### src/rtl/mult_div_unit.sv
// mult_div_unit: iterative radix-2 multiply / multiply-accumulate / divide
// unit with HI/LO result registers. One iteration per clock, 32 iterations.
// Optional divider datapath (ops 100/101) compiled in when MDU_DIV_EN is defined.
module mult_div_unit (
  input  logic        clk,
  input  logic        rst,
  input  logic        start,
  input  logic [2:0]  op,
  input  logic [31:0] a,
  input  logic [31:0] b,
  input  logic        mthi,
  input  logic        mtlo,
  input  logic [31:0] wdata,
  output logic        busy,
  output logic        done,
  output logic [31:0] hi,
  output logic [31:0] lo
);

  typedef enum logic [1:0] {IDLE, RUN, DONE} state_t;

  state_t      state, state_nx;
  logic [4:0]  cnt;
  logic [31:0] mcand;      // multiplicand magnitude, or divisor magnitude
  logic [31:0] acc;        // upper product half, or partial remainder
  logic [31:0] mq;         // multiplier / dividend shifting out, result shifting in
  logic        sgn_q;      // signed operation
  logic        madd_q;     // accumulate onto {hi,lo}
  logic        neg_res;    // product / quotient must be negated
`ifdef MDU_DIV_EN
  logic        div_q;
  logic        neg_rem;    // remainder takes the sign of the dividend
  logic [31:0] a_q;        // raw dividend, returned as remainder on divide by zero
  logic [32:0] shl, trial;
  logic [31:0] quo, rem;
`endif

  logic        legal, accept, wr_ok, last;
  logic        sgn;
  logic [31:0] a_mag, b_mag;
  logic [32:0] sum;
  logic [31:0] it_acc, it_mq;
  logic [63:0] prod;
  logic [31:0] res_hi, res_lo;

  // Decode op legality, operand magnitudes and acceptance of a new start
  always_comb begin
`ifdef MDU_DIV_EN
    legal = (op[2:1] != 2'b11);
`else
    legal = ~op[2];
`endif
    sgn    = ~op[0];
    accept = start & legal & (state != RUN);
    wr_ok  = (state != RUN);
    last   = (state == RUN) && (cnt == 5'd31);
    a_mag  = (sgn & a[31]) ? (32'd0 - a) : a;
    b_mag  = (sgn & b[31]) ? (32'd0 - b) : b;
  end

  // One radix-2 iteration: shift-add multiply, or restoring shift-subtract divide
  always_comb begin
    sum    = {1'b0, acc} + (mq[0] ? {1'b0, mcand} : 33'd0);
    it_acc = sum[32:1];
    it_mq  = {sum[0], mq[31:1]};
`ifdef MDU_DIV_EN
    shl   = {acc, mq[31]};
    trial = shl - {1'b0, mcand};
    if (div_q) begin
      if (!trial[32]) begin
        it_acc = trial[31:0];
        it_mq  = {mq[30:0], 1'b1};
      end else begin
        it_acc = shl[31:0];
        it_mq  = {mq[30:0], 1'b0};
      end
    end
`endif
  end

  // Final result from the last iteration: sign correction and accumulation
  always_comb begin
    prod = {it_acc, it_mq};
    if (neg_res) prod = 64'd0 - prod;
    if (madd_q)  prod = prod + {hi, lo};
    res_hi = prod[63:32];
    res_lo = prod[31:0];
`ifdef MDU_DIV_EN
    quo = neg_res ? (32'd0 - it_mq)  : it_mq;
    rem = neg_rem ? (32'd0 - it_acc) : it_acc;
    if (div_q) begin
      // a zero divisor magnitude means b was zero
      if (mcand == 32'd0) begin
        res_lo = '1;
        res_hi = a_q;
      end else begin
        res_lo = quo;
        res_hi = rem;
      end
    end
`endif
  end

  // State register
  always_ff @(posedge clk or posedge rst) begin
    if (rst) state <= IDLE;
    else     state <= state_nx;
  end

  // Next-state and status outputs
  always_comb begin
    state_nx = state;
    busy     = 1'b0;
    done     = 1'b0;
    case (state)
      IDLE: if (accept) state_nx = RUN;
      RUN: begin
        busy = 1'b1;
        if (cnt == 5'd31) state_nx = DONE;
      end
      DONE: begin
        done     = 1'b1;
        state_nx = accept ? RUN : IDLE;
      end
      default: state_nx = IDLE;
    endcase
  end

  // Operand latch and iteration datapath
  always_ff @(posedge clk or posedge rst) begin
    if (rst) begin
      cnt     <= '0;
      mcand   <= '0;
      acc     <= '0;
      mq      <= '0;
      sgn_q   <= 1'b0;
      madd_q  <= 1'b0;
      neg_res <= 1'b0;
`ifdef MDU_DIV_EN
      div_q   <= 1'b0;
      neg_rem <= 1'b0;
      a_q     <= '0;
`endif
    end else if (accept) begin
      cnt     <= '0;
      acc     <= '0;
      sgn_q   <= sgn;
      madd_q  <= ~op[2] & op[1];
      neg_res <= sgn & (a[31] ^ b[31]);
      mcand   <= a_mag;
      mq      <= b_mag;
`ifdef MDU_DIV_EN
      div_q   <= op[2];
      neg_rem <= sgn & a[31];
      a_q     <= a;
      if (op[2]) begin
        mcand <= b_mag;
        mq    <= a_mag;
      end
`endif
    end else if (state == RUN) begin
      cnt <= cnt + 5'd1;
      acc <= it_acc;
      mq  <= it_mq;
    end
  end

  // HI/LO: updated on completion, or by mthi/mtlo outside RUN
  always_ff @(posedge clk or posedge rst) begin
    if (rst) begin
      hi <= '0;
      lo <= '0;
    end else if (last) begin
      hi <= res_hi;
      lo <= res_lo;
    end else if (wr_ok) begin
      if (mthi) hi <= wdata;
      if (mtlo) lo <= wdata;
    end
  end

endmodule

### config.mk
export PLATFORM = ihp-sg13g2
export DESIGN_NAME = mult_div_unit
export DESIGN_NICKNAME = d
export VERILOG_FILES = /design/src/rtl/mult_div_unit.sv
export SDC_FILE = /design/constraint.sdc
export NUM_CORES = 1
export LEC_CHECK = 0
export ABC_AREA = 0
export BUFFER_PORTS_ARGS = -buffer_cell sg13g2_buf_1
export CAP_MARGIN = 20
export CORE_MARGIN = 22
export CORE_UTILIZATION = 40
export CTS_CLUSTER_DIAMETER = 40
export DETAILED_ROUTE_END_ITERATION = 6
export PLACE_DENSITY = 0.53
export SYNTH_ARGS = -nofsm -noshare
export SYNTH_HDL_FRONTEND = slang
export SYNTH_SLANG_ARGS = --single-unit
### constraint.sdc
create_clock -name clk -period 10.2 [get_ports clk]
set_clock_uncertainty 0.15 [all_clocks]
set_input_delay 1.53 -clock clk [delete_from_list [all_inputs] [get_ports clk]]
set_output_delay 1.53 -clock clk [all_outputs]
set_load 0.005 [all_outputs]
==> After elaboration in Yosys (flattened, before gate mapping) <==
Index checks and enable logic that the tools add are counted.
{ "totals": {"register_bits": 169, "latchBits": 0, "ramBits": 0, "mem_bits_ro": 0, "in_bits": 104, "out_inout_bits": 66, "wordCells": 62, "memories": 0} }
{ "classes": {"n_addsub": 6, "n_mul": 0, "n_div": 0, "order_cmp": 0, "eq_ne": 6, "shift": 0, "n_mux": 23, "n_bitwise": 9, "reduce_logical": 9} }
{ "ops": {"columns": ["operator", "n"], "rows": [
  ["two-way mux 32 bit", 13],
  ["two-way mux 64 bit", 2],
  ["adder 64 bit", 1],
  ["subtractor 1 x 32 -> 32 bit, first input constant", 2],
  ["subtractor 1 x 64 -> 64 bit, first input constant", 1],
  ["adder 32 x 32 -> 33 bit", 1],
  ["two-way mux 5 bit", 2],
  ["nonzero test 2 bit", 4],
  ["AND 1 bit", 6],
  ["case mux 2 bit (3 select lines)", 1],
  ["AND reduction 2 bit", 3],
  ["adder 5 x 1 -> 5 bit, second input constant", 1],
  ["equality test 5 bit, second input constant", 1],
  ["two-way mux 2 bit", 2],
  ["inequality test 2 bit, second input constant", 2],
  ["two-way mux 1 bit", 3],
  ["equality test 2 x 1 -> 1 bit, second input constant", 1],
  ["equality test 2 bit, second input constant", 1],
  ["logical NOT 2 bit", 1],
  ["inequality test 2 x 1 -> 1 bit, second input constant", 1],
  ["NOT 1 bit", 2],
  ["logical AND 1 bit", 1],
  ["XOR 1 bit", 1]
]} }

==> Logic depth before layout (Yosys ltp) <==
Gate-level depths: netlist of the first run.
{ "logic_depth": {"depth_word": 7, "mapped_depth": 38, "mapped_depth_nobuf": 26} }

==> Worst setup path after synthesis of the first run <==
OpenSTA, ideal clock, no wires.
{ "synth_timing": {"kind": "register -> register", "startpoint": "register acc[0]", "endpoint": "register hi[31]", "setup_time_ps": 127, "arrival_time_ps": 4470, "required_ps": 9923, "slack_ps": 5452, "path_stages_with_launch": 37, "path_buffers": 10, "period_less_slack_ps": 4748, "cell_sequence": "dfrbpq_1 buf_4 nand3_1 buf_1 a221oi_1 buf_2 a221oi_1 buf_2 xor2_1 buf_2 or4_1 nor4_2 nand4_1 buf_4 nor2_2 nand4_1 buf_2 or4_1 buf_4 nor3_2 nand4_1 o21ai_1 xnor2_1 a221oi_1 nand4_1 o21ai_1 buf_2 nor2_2 nor3_2 a21oi_1 or4_1 buf_4 a21oi_1 a22oi_1 nor4_2 xnor2_1 a21oi_1"} }
{ "synth_between": {"elab_chain_cells": 6} }
{ "synth_rtl": {"columns": ["item", "line_no", "source"], "rows": [
  ["start, declared", "25", "logic [31:0] acc;"],
  ["start signal, assigned", "163", "acc <= it_acc;"],
  ["adder 32 x 32 -> 33 bit *", "63", "sum = {1'b0, acc} + (mq[0] ? {1'b0, mcand} : 33'd0);"],
  ["subtractor 1 x 64 -> 64 bit", "84", "if (neg_res) prod = 64'd0 - prod;"],
  ["two-way mux 64 bit *", "84", null],
  ["adder 64 bit", "85", "if (madd_q) prod = prod + {hi, lo};"],
  ["two-way mux 64 bit *", "85", null],
  ["two-way mux 32 bit *", "173", "end else if (last) begin"],
  ["end signal, assigned", "174", "hi <= res_hi;"],
  ["end signal, assigned", "177", "if (mthi) hi <= wdata;"],
  ["end, declared", "16", "output logic [31:0] hi,"]
]} }
Mark *: on every way between the ends. The rest lies on a longest branch, timed or not.
A chain may end at the register's enable or synchronous reset.

==> Worst setup path after layout of the first run <==
{ "layout_timing": {"startpoint": "register mcand[0]", "endpoint": "register hi[31]"} }
{ "layout_between": {"elab_chain_cells": 7} }
{ "layout_rtl": {"columns": ["item", "line_no", "source"], "rows": [
  ["start, declared", "24", "logic [31:0] mcand;"],
  ["start signal, assigned", "150", "mcand <= a_mag;"],
  ["two-way mux 32 bit *", "63", null],
  ["adder 32 x 32 -> 33 bit *", "63", null],
  ["subtractor 1 x 64 -> 64 bit", "84", null],
  ["two-way mux 64 bit *", "84", null],
  ["adder 64 bit", "85", null],
  ["two-way mux 64 bit *", "85", null],
  ["two-way mux 32 bit *", "173", null]
]} }
Marked as above.

==> results.md, run 1 <==
Die:
- The floorplan die area is roughly 0.11 mm².
- The vertical extent of the die is about 340 µm.
- The number of core rows is 77.
- The die is 336 µm wide.
- The core region is roughly 0.085 mm².
- The initial cell density of the core is roughly 40%.
- The design received a total of 0 well taps at floorplan.
- Pin placement for this block handled 170 I/O pins.

Global routing:
- The first-pass GRT wire length is 131 mm.
- Entering global routing, the biggest net connects 17 pins.
- The number of antenna violations at the first check in global routing was 0.
- The via count of the first global-routing pass is 18700.
- In the global route stage, overall resource usage came out at about a tenth.
- The total congestion overflow is 0.

Setup path:
- The peak fanout along the critical path is 8.
- The startpoint-to-endpoint class of the critical path is flip-flop to flip-flop.
- The most critical setup path has its endpoint at hi[31].
- Data on the critical path is required at its endpoint by approximately 10 ns.
- STA classifies the critical path startpoint as a flip-flop.
- The worst register-to-register path has a depth of 27.
- STA classifies the critical path endpoint as a flip-flop.
- At the worst endpoint, the arrival time is ~6.4 ns.
- The critical path launch point is mcand[0].
- In this run the critical register-to-register path is captured at hi[31].
- The setup slack on the worst flop-to-flop path is between 3 and 4 ns.
- In this run the critical register-to-register path is launched from mcand[0].

Timing:
- The worst max-slew margin expressed relative to the limit is 68.2%.
- Timing would allow up to 156 MHz.
- Setup violations remaining at the end of the flow were counted as 0.
- Setup repair after global routing left no endpoint under its margin.
- The share of the clock period used by the worst path is 62.7%.
- The max-fanout violation count is 1.
- The final-report max-slew violation count is 0.
- At the pin with the least slew margin, the transition time is about 0.80 ns.
- In the final timing run, aggregate negative setup slack is 0 ns.
- After layout, the minimum clock period comes to between 6 and 7 ns.
- The final hold violation count is 0.

Clock tree:
- The clock passes through at most 3 buffers.
- The post-cts hold buffer count is 0.
- In this run, post-CTS repair resized a total of 0 instances.
- Counting the buffers created by CTS gives between 40 and 50.
- The tree is rooted in a sg13g2_buf_16.
- After clock tree synthesis, the clock-pin slew on the worst setup and hold paths is around 0.020 ns.
- The number of post-CTS setup repair buffers is 0.
- The later pin in the worst-skew pair is clocked with a latency of roughly 0.32 ns.
- The H-tree generated during clock tree synthesis spans 5 levels.
- The number of sinks handled by clock tree synthesis is 169.
- TritonCTS built the clock tree.

Detailed routing:
- The detail route stage leaves a number of antenna-violating nets equal to 0.
- The violation count after the first detailed-routing iteration is 1258.
- Dividing the detail-routed via count by the number of cells gives 6.59.
- The iteration count of the initial detailed-routing pass is 5.
- The post-detailed-route wirelength per cell is slightly below 30 µm.
- The post-route DRC violation count is 0.
- The routed design has a little under 90 mm of wire.
- The routed layout has around 19000 vias.

Outcome:
- The flow ran to the end, but the final reports show violations.
- The checks that failed: fanout limit.

Worst hold path:
- The worst hold path class is flip-flop to flip-flop.
- The worst hold path passes through 2 cells.

Flow run:
- Max-cap violations in this run came to 0.

Synthesis:
- The top cell type by area accounts for 24.3% of the synthesized area.
- The biggest area consumer among synthesized cells is sg13g2_dfrbpq_1.
- Of the synthesized area, sequential elements account for roughly a quarter.
- Counting flops and latches in the post-synthesis netlist gives about 170.
- The warning count from the yosys run is 1.
- The number of nets in the synthesized netlist is 2954.
- The mapped cell area is between 0.03 and 0.04 mm².
- Ranked by total cell area, the synthesized netlist is headed by sg13g2_dfrbpq_1, sg13g2_o21ai_1, sg13g2_xnor2_1.
- For this run, the leading register cell type out of synthesis is sg13g2_dfrbpq_1.
- The average instance in the mapped netlist occupies between 10 and 15 µm².
- The post-synthesis cell count is between 2000 and 3000.
- Counting distinct cell types in the post-synthesis netlist gives 34.

Final layout:
- The filler cells instantiated in the layout total 5478.
- The layout net count is a little over 3000.
- Summing all non-filler instances in the final layout gives an area of about 0.036 mm².
- The number of inserted diodes is 0.
- In the layout the commonest cells are sg13g2_buf_1, sg13g2_nand2_1, sg13g2_o21ai_1, sg13g2_nor2_1, sg13g2_xnor2_1.
- The area growth from synthesis to layout is 6.80%.
- The most common cell after layout, fill and taps aside is sg13g2_buf_1.
- The proportion of layout cells with a drive suffix above 1 is between 2 and 2.5%.

Placed design:
- Buffers placed on the I/O ports in this run total 169.
- Summing all placed instances gives a cell area of around 0.034 mm².
- After legalization and detailed placement, the total HPWL measured 71.4 mm.
- The global placement routability congestion is just over 0.5.

Pwr:
- The analysis attributes to cell leakage a power of ~3200 nW.
- The ratio of total power to cell area is 169 mW/mm².
- The peak ir drop on the vdd network is about 0.005 V.
## cell type report
| class | count | area [µm²] | share of cell area (%) |
|---|---|---|---|
| sequential | 169 | 8280 | 22.8 |
| clock inverter | 9 | 49.0 | 0.135 |
| clock buffer | 49 | 2220 | 6.11 |
| timing repair buffer | 393 | 2850 | 7.84 |
| multi-input combinational | 2212 | 22400 | 61.5 |
| inverter | 108 | 588 | 1.62 |
## layer usage
layer   routed length, µm  track usage [%]  vias up
Metal1                  -                -     9884
Metal2              43800             24.3     8935
Metal3              39100             16.3      554
Metal4               3550            0.121        8
Metal5                106                0        -
## power by group
group / internal [mW] / total (mW) / switching, mW
clock network: 0.698 / 0.985 / 0.283
logic: 1.42 / 3.51 / 2.10
registers: 1.34 / 1.64 / 0.298
total: 3.46 / 6.14 / 2.68
## synth_stat cells (all sizes together) (62+ instances only)
| cell type | count |
|---|---|
| nor2 | 228 |
| xnor2 | 209 |
| nand3 | 93 |
| o21ai | 359 |
| nor3 | 96 |
| buf | 361 |
| inv | 108 |
| xor2 | 97 |
| dfrbpq | 169 |
| a21oi | 184 |
| nand2b | 62 |
| nand2 | 377 |
## worst min path at each step
stage	from	to	slack, ns
after floorplan	cnt[2]	cnt[2]	0.12
after global placement	mcand[7]	mcand[7]	0.13
after detailed placement	mcand[7]	mcand[7]	0.13
after CTS	mcand[7]	mcand[7]	0.13
after global routing	mcand[7]	mcand[7]	0.15
final	mcand[7]	mcand[7]	0.13
## per-stage QoR
stage	total power, mW	instances	hold WS [ns]	setup slack [ns]	util [%]
after global placement	5.07	2882	0.126	4.09	40.2
after floorplan	4.43	2850	0.122	5.44	-
after detailed placement	5.13	2882	0.126	3.85	40.2
final	6.14	2940	0.128	3.80	42.9
after global routing	6.63	2940	0.149	3.20	42.9
after CTS	6.14	2940	0.132	3.85	42.9
## state kept, by name (all words and copies together), names as in the netlist
signal / count
acc: 32
cnt: 5
hi: 32
lo: 32
madd_q: 1
mcand: 32
mq: 32
neg_res: 1
state: 2
## cells by family (layout without fill, tap and decap cells)
logic type	count (synthesis)	after routing	share of synthesized area, %
AND/OR/NAND/NOR	1139	1139	28.8
AO/OA/AOI/OAI	708	708	20.7
buffers and inverters	469	559	9.97
XOR/XNOR	306	306	13.0
flip-flops	169	169	24.3
multiplexers	59	59	3.14
## critical path, cell delays in order, from the launching register on
cell and delay [ns]:
sg13g2_dfrbpq_1 0.25, sg13g2_nand3_1 0.19, sg13g2_a221oi_1 0.55, sg13g2_a221oi_1 0.34
sg13g2_buf_1 0.21, sg13g2_a22oi_1 0.25, sg13g2_mux2_1 0.23, sg13g2_xor2_1 0.21
sg13g2_nand4_1 0.39, sg13g2_nor2_2 0.17, sg13g2_nand4_1 0.25, sg13g2_or4_1 0.34
sg13g2_nor3_2 0.15, sg13g2_nand4_1 0.24, sg13g2_o21ai_1 0.17, sg13g2_xnor2_1 0.14
sg13g2_a221oi_1 0.27, sg13g2_nand4_1 0.16, sg13g2_o21ai_1 0.25, sg13g2_nor2_2 0.14
sg13g2_nor3_2 0.19, sg13g2_a21oi_1 0.07, sg13g2_or4_1 0.30, sg13g2_a21o_1 0.15
sg13g2_nor4_1 0.23, sg13g2_nor4_2 0.10, sg13g2_xnor2_1 0.10, sg13g2_a21oi_1 0.08
Note: power is estimated with default switching activity, not from simulation.
==> run 2, diff against run 1 <==
- ABC_AREA: 0 -> 1
- PLACE_DENSITY: 0.53 -> 0.54
- clock period: 10.2 -> 6.5 ns (I/O delays scaled with it)
==> run 2 against run 1 <==
  * The run still ends with fanout limit unresolved
  * Non-clock buffer count shrank 73
  * Worst hold slack gained 0.011 ns
  * Flip-flop and latch count unchanged
  * Final cell count is 13% lower
  * Core utilization grew 2.4 points
  * Setup slack worse by 2.3 ns
  * Wire length is 22% lower
  * Via count shrank 22%
==> results.md, run 2 <==
Outcome:
- The run finished, with violations left.
- The final reports fail on fanout limit.

Synthesis:
- After technology mapping, the gate count stands at approximately 2300.
- The total nets after synthesis is around 2400.
- The warning count from the yosys run is 1.
- By instance count, the leading cell after synthesis is sg13g2_nand2_1.
- Summed over all instances, the cell type with the most area after synthesis is sg13g2_dfrbpq_1.
- After synthesis, the cell types taking the most area are sg13g2_dfrbpq_1, sg13g2_nand2_1, sg13g2_o21ai_1.
- The number of distinct standard cells referenced by the synthesized netlist is 34.
- The dominant combinational cell family by area after synthesis is simple AND/OR/NAND/NOR gates.
- In this run the biggest area consumer among cell types represents about a third of the synthesized area.
- Summing the areas of all compound-gate instances in the mapped netlist gives roughly 20% of the synthesized area.
- By count the netlist is led by sg13g2_nand2_1, sg13g2_inv_1, sg13g2_nor2_1.
- The mapped cell area is between 0.02 and 0.03 mm².
- The post-synthesis xor/xnor area fraction is under 10%.
- The dominant synthesized flop cell is sg13g2_dfrbpq_1.
- The synthesized netlist devotes about 29% of its cell area to simple gates.
- The flop and latch count out of synthesis is between 150 and 200.
- Averaged over all synthesized cells, the footprint is approximately 12 µm².
- The multiplexer share of the synthesized area is 0%.
- For this run, the register share of the synthesized area comes to about a third.

Setup path:
- The peak fanout along the critical path is 6.
- The slowest cell on the critical path is sg13g2_nand4_1.
- The critical path capture point type is a flip-flop.
- At the worst endpoint, the required time is ~6.6 ns.
- The kind of start point of the critical path is a flip-flop.
- The data arrival time of the critical path is 5.13 ns.
- The setup slack on the worst flop-to-flop path is 1.48 ns.
- The cell repeated most along the worst path is sg13g2_nand2_2.
- The delay of the slowest critical-path stage is 0.31 ns.
- The critical path is of the flip-flop to flip-flop type.

Global routing:
- The total overflow left after global routing is 0.
- The Metal3 usage in global routing is between 10% and 20%.
- For this run, global-route usage on Metal2 was measured as between 20% and 30%.
- In the global route stage, overall resource usage came out at under 10%.
- The largest net degree at the start of global routing is 17.
- For this run, global-route usage on Metal4 was measured as 0.162%.
- The via count of the first global-routing pass is around 15000.
- The busiest layer in global routing is Metal2.
- The first global-routing pass estimated about 100 mm of wire.
- The number of antenna violations at the first check in global routing came to 0.

Die:
- The area inside the core boundary is about 0.065 mm².
- The top-level port count is between 150 and 200.
- The initial utilization of the core area, before any placement, comes to around two fifths.
- The floorplan has between 60 and 70 rows.
- For this floorplan the total number of well-tap instances is 0.
- The die covers about 0.09 mm².
- The vertical extent of the die is roughly 300 µm.
- The die width is roughly 300 µm.

Final layout:
- The library cell used most frequently in the layout, excluding fill and tap cells, is sg13g2_nand2_1.
- The number of fill cells is 4193.
- The area growth from synthesis to layout is 11.7%.
- In the final layout, the share of cells above drive strength 1 is between 3 and 4%.
- The layout net count is roughly 2700.
- The number of inserted diodes is 0.
- Leaving out fill and tap cells, the most frequent cells in the layout are sg13g2_nand2_1, sg13g2_buf_1, sg13g2_inv_1, sg13g2_nor2_1, sg13g2_o21ai_1.

Timing:
- The worst path uses ~77% of the clock period.
- The clock period could shrink to around 5.0 ns.
- The measured slew at the worst slew-check pin is approximately 0.53 ns.
- The maximum achievable frequency is 199 MHz.
- The final hold violation count was 0.
- The setup total negative slack is 0 ns.
- Setup repair after global routing left no endpoint under its margin.
- The max-fanout violation count is 1.
- The worst max-slew margin expressed relative to the limit is roughly four fifths.
- The final-report max-slew violation count is 0.
- The final count of negative-setup-slack endpoints is 0.

Clock tree:
- The clock slew seen by the registers of the worst setup and hold paths is roughly 0.030 ns.
- The clock tree from TritonCTS is done.
- The number of gates given a new drive strength after cts is 0.
- The number of post-CTS setup repair buffers is 0.
- The H-tree was split into 5 levels.
- The tree built by TritonCTS fans out to between 150 and 200 sinks.
- The number of hold buffers added after CTS was 0.
- The clock buffer count from CTS is just under 50.
- The clock root buffer is sg13g2_buf_8.
- The longest clock path from root to sink contains 3 buffers.
- The worst-skew pair later-pin latency is approximately 0.39 ns.

Detailed routing:
- The detailed router finished its first iteration with 722 violations.
- The iteration count of the initial detailed-routing pass is 4.
- The routed wire length is ~68 mm.
- In the routed design, unresolved DRC markers number 0.
- The number of vias after detailed routing is around 15000.
- Dividing the detail-routed via count by the number of cells gives between 5 and 6.
- After detailed routing, the average wire length per cell comes to approximately 26 µm.
- The detail route stage leaves a number of antenna-violating nets equal to 0.

Placed design:
- The HPWL after detailed placement is between 50 and 60 mm.
- The count of buffers added on input and output ports is between 150 and 200.
- The global placement routability congestion is between 0.5 and 0.6.

Flow run:
- The number of maximum-capacitance violations is 0.

Worst hold path:
- The worst hold path class is flip-flop to flip-flop.
==> run 2: changes by cell type after synthesis, sizes merged, moves of 61 or more <==
cell / change
nor2: +79
inv: +202
o21ai: -88
buf: -256
xor2: -61
xnor2: -71
==> run 2: layout make-up <==
cell class | count | area [µm²] | area share [%]
Sequential cell | 169 | 8280 | 28.1
Inverter | 310 | 1690 | 5.75
Multi-Input combinational cell | 1702 | 15600 | 52.9
Clock buffer | 49 | 1500 | 5.11
Clock inverter | 9 | 49.0 | 0.166
Timing Repair Buffer | 320 | 2320 | 7.89
==> run 2: logic make-up after synthesis <==
| group | Yosys count |
|---|---|
| AO/OA/AOI/OAI | 564 |
| XOR/XNOR | 174 |
| buffers and inverters | 415 |
| flip-flops | 169 |
| AND/OR/NAND/NOR | 964 |
==> run 2: per-stage QoR <==
step,cell area (µm²),std cells,hold slack (ns),setup WS [ns],utilization [%]
after floorplan,26300,2286,0.118,2.29,-
after global placement,27900,2501,0.130,1.59,42.9
after detailed placement,27900,2501,0.134,1.50,42.9
after CTS,29400,2559,0.142,1.49,45.3
after global routing,29400,2559,0.150,0.860,45.3
final,29400,2559,0.139,1.48,45.3
==> run 2: path summary, 6_finish.rpt <==
kind / startpoint / to / cells after the start
max in group asynchronous: rst / hi[6] / 6
min: acc[15] / acc[15] / 2
max reg2reg: mq[1] / hi[31] / 42
min reg2reg: acc[15] / acc[15] / 2
max: mq[1] / hi[31] / 42
min in group asynchronous: rst / mq[5] / 2
==> run 2: worst max-delay path, delay by kind of cell (launching register included) <==
kind	cells	cell delay, ns
AND/OR/NAND/NOR	39	4.27
flip-flops	1	0.23
XOR/XNOR	1	0.13
AO/OA/AOI/OAI	1	0.05
buffers and inverters	1	0.04
==> run 2: routing by layer <==
metal	part of all wire, %	routed length, µm
Metal4	3.0	2060
Metal5	0.041	28
Metal3	47	32100
Metal2	50	33500
Power of run 2 is left out: the tool's default activity adds up to more than one toggle a clock period on the data nets, which glitch-free logic cannot reach.
==> run 3, diff against run 2 <==
- ABC_AREA: 1 -> 0
- PLACE_DENSITY: 0.54 -> 0.55
- clock period: 6.5 -> 4.4 ns (I/O delays scaled with it)
==> run 3 against run 2 <==
  * The run ends with fanout limit, setup timing unresolved
  * Largest cell class unchanged
  * Core utilization is 2.8 points higher
  * Cell area increased by 39%
  * First-iteration DRC count rose by 79%
==> results.md, run 3 (same netlist as run 1, synthesis figures left out) <==
Setup path:
- The data arrival time of the critical path is about 5 ns.
- The critical path capture point type is a flip-flop.
- In this run the critical register-to-register path is captured at hi[31].
- On the worst path, the slowest cell contributes a delay of between 0.2 and 0.3 ns.
- The critical register-to-register path startpoint is mq[21].
- The worst setup path is launched from a flip-flop.
- The number of cells on the worst reg-to-reg path is 35.
- The slowest cell on the critical path is sg13g2_or4_1.
- The cell repeated most along the worst path is sg13g2_buf_2.
- The peak fanout along the critical path is 6.
- The startpoint-to-endpoint class of the critical path is flip-flop to flip-flop.
- The setup check on the worst reg-to-reg path leaves a slack of -0.49 ns.
- At the worst endpoint, the required time is approximately 4.4 ns.

Clock tree:
- The maximum root-to-sink buffer count is 3.
- The worst-skew pair later-pin latency is 0.31 ns.
- CTS built an H-tree with a depth of 5.
- The clock tree from TritonCTS is done.
- The clock slew seen by the registers of the worst setup and hold paths is 0.02 ns.
- The tree is rooted in a sg13g2_buf_16.
- The number of clock buffers added by TritonCTS is 49.
- Clock tree synthesis found a total of between 150 and 200 sinks.

Detailed routing:
- For this block, the initial DRC count from the detailed router was ~1300.
- Wires add up to between 90 and 100 mm.
- Dividing the detail-routed wire length by the instance count gives around 27 µm.
- Once detail routing completed, the nets flagged for antenna violations numbered 0.
- The routed via count divided by cell count is just over 6.
- After detailed routing, the Metal3 layer carries between 40 and 50 mm of wire.
- In the routed design, unresolved DRC markers number 0.
- The iteration count of the initial detailed-routing pass is 5.
- The number of vias after detailed routing is between 20000 and 25000.
- Wire segments on Metal4 add up to approximately 4.7 mm in the final route.
- After detailed routing, the wire length on Metal2 is roughly 48 mm.

Timing:
- The worst max-slew margin expressed relative to the limit is around three quarters.
- The max-fanout violation count is 1.
- The final-report max-slew violation count is 0.
- The share of the clock period used by the worst path is 111%.
- The routed design could run at a clock period as short as between 4 and 5 ns.
- In the post-route analysis, the smallest setup slack over all paths is -0.489 ns.
- The measured slew at the worst slew-check pin is a little under 0.6 ns.
- The final count of negative-setup-slack endpoints is 8.
- Static timing analysis puts the maximum clock frequency at approximately 200 MHz.
- The final hold violation count was 0.
- Setup repair after global routing could not meet its margin everywhere.

Global routing:
- Entering global routing, the biggest net connects 17 pins.
- The total congestion overflow is 0.
- The first global-routing pass estimated about 140 mm of wire.
- The number of antenna violations at the first check in global routing is 0.
- The combined global-route utilization of all metal layers is a little over a tenth.
- The via count of the first global-routing pass is 20800.

Worst hold path:
- The worst hold path class is flip-flop to flip-flop.
- For hold timing, the worst endpoint is cnt[2].
- The launch point of the worst hold path is cnt[2].
- The worst hold path stage count is 1.

Die:
- The die width is between 300 and 400 µm.
- The floorplan has 77 rows.
- The floorplan step set the die height to between 300 and 400 µm.
- The initial cell density of the core is around two fifths.
- The number of tap cells added at floorplan is 0.
- The die covers between 0.1 and 0.15 mm².
- The area inside the core boundary is 0.0848 mm².
- The top-level port count is 170.

Placed design:
- The count of input and output buffers is ~170.
- The placed instances occupy a cell area of about 0.038 mm².
- The worst-case setup slack after placement is -0.400 ns.
- The congestion estimate from routability-driven global placement came to 0.516.
- Including well taps, the total number of placed cells is 3351.
- The wire-length estimate of the detail-placed layout is ~76 mm.

Final layout:
- After routing the design area is about 0.041 mm².
- The final layout contains around 3600 nets.
- The non-filler instance count after layout is 3487.
- Of the cells placed in the final design, the portion with a size suffix greater than 1 is 5.56%.
- The number of inserted diodes is 0.
- Fill cells in the final layout number between 5000 and 6000.
- The layout-stage area growth over the synthesis result is 19.9%.
- Cells fill around half of the core in the end.
- The library cells used most frequently in the layout, excluding fill and tap cells, are sg13g2_buf_1, sg13g2_nand2_1, sg13g2_o21ai_1, sg13g2_nor2_1, sg13g2_xnor2_1.
- The most common cell after layout, fill and taps aside is sg13g2_buf_1.

Outcome:
- The checks that failed: fanout limit, setup timing.
- The flow ran to the end, but the final reports show violations.

Flow run:
- Across the run, the number of max-cap violations was 0.
==> run 3: per-stage QoR <==
step                TNS, ns  hold slack [ns]
global route          -7.83            0.169
floorplan            -0.907            0.122
CTS                   -1.56            0.151
global placement      -1.47            0.140
finish                -3.21            0.148
detailed placement    -1.89            0.144
==> run 3: repair_timing <==
action / CTS / global route
hold endpoints to repair: 0 / 0
setup buffers: 52 / 40
pin swaps: 24 / 60
endpoints found under the setup margin: 7 / 13
hold buffers: 0 / 0
gates resized for setup: 35 / 26
==> run 3: layout make-up <==
cell class	instances	area (µm²)	share of cell area, %
timing repair buffer	940	7110	17.4
clock buffer	49	2220	5.44
multi-input combinational	2212	22600	55.3
sequential	169	8290	20.3
clock inverter	9	49.0	0.120
inverter	108	588	1.44
==> run 3: worst max-delay path, delay by kind of cell (launching register included) <==
kind,cells,cell delay (ns)
simple gates,16,2.41
compound gates,8,0.78
buf+inv,9,1.00
xor+xnor,2,0.25
flops,1,0.18
==> run 3: layer usage <==
layer | global-route usage, % | part of all wire [%] | vias to the layer above
Metal3 | 16.7 | 43 | 704
Metal2 | 26.0 | 52 | 9731
Metal5 | 0 | 0.083 | -
Metal1 | - | - | 11000
Metal4 | 0.519 | 5.0 | 10
==> run 3: how the worst max path moves through the flow <==
stage | startpoint | to | slack [ns] | cells past startpoint
detailed placement | acc[0] | hi[31] | -0.40 | 29
finish | mq[21] | hi[31] | -0.49 | 35
floorplan | mcand[1] | hi[31] | -0.25 | 36
global placement | mq[2] | hi[31] | -0.33 | 34
global route | mq[21] | hi[31] | -0.95 | 35
CTS | mcand[2] | hi[31] | -0.26 | 33
Power of run 3 is left out for the same reason.
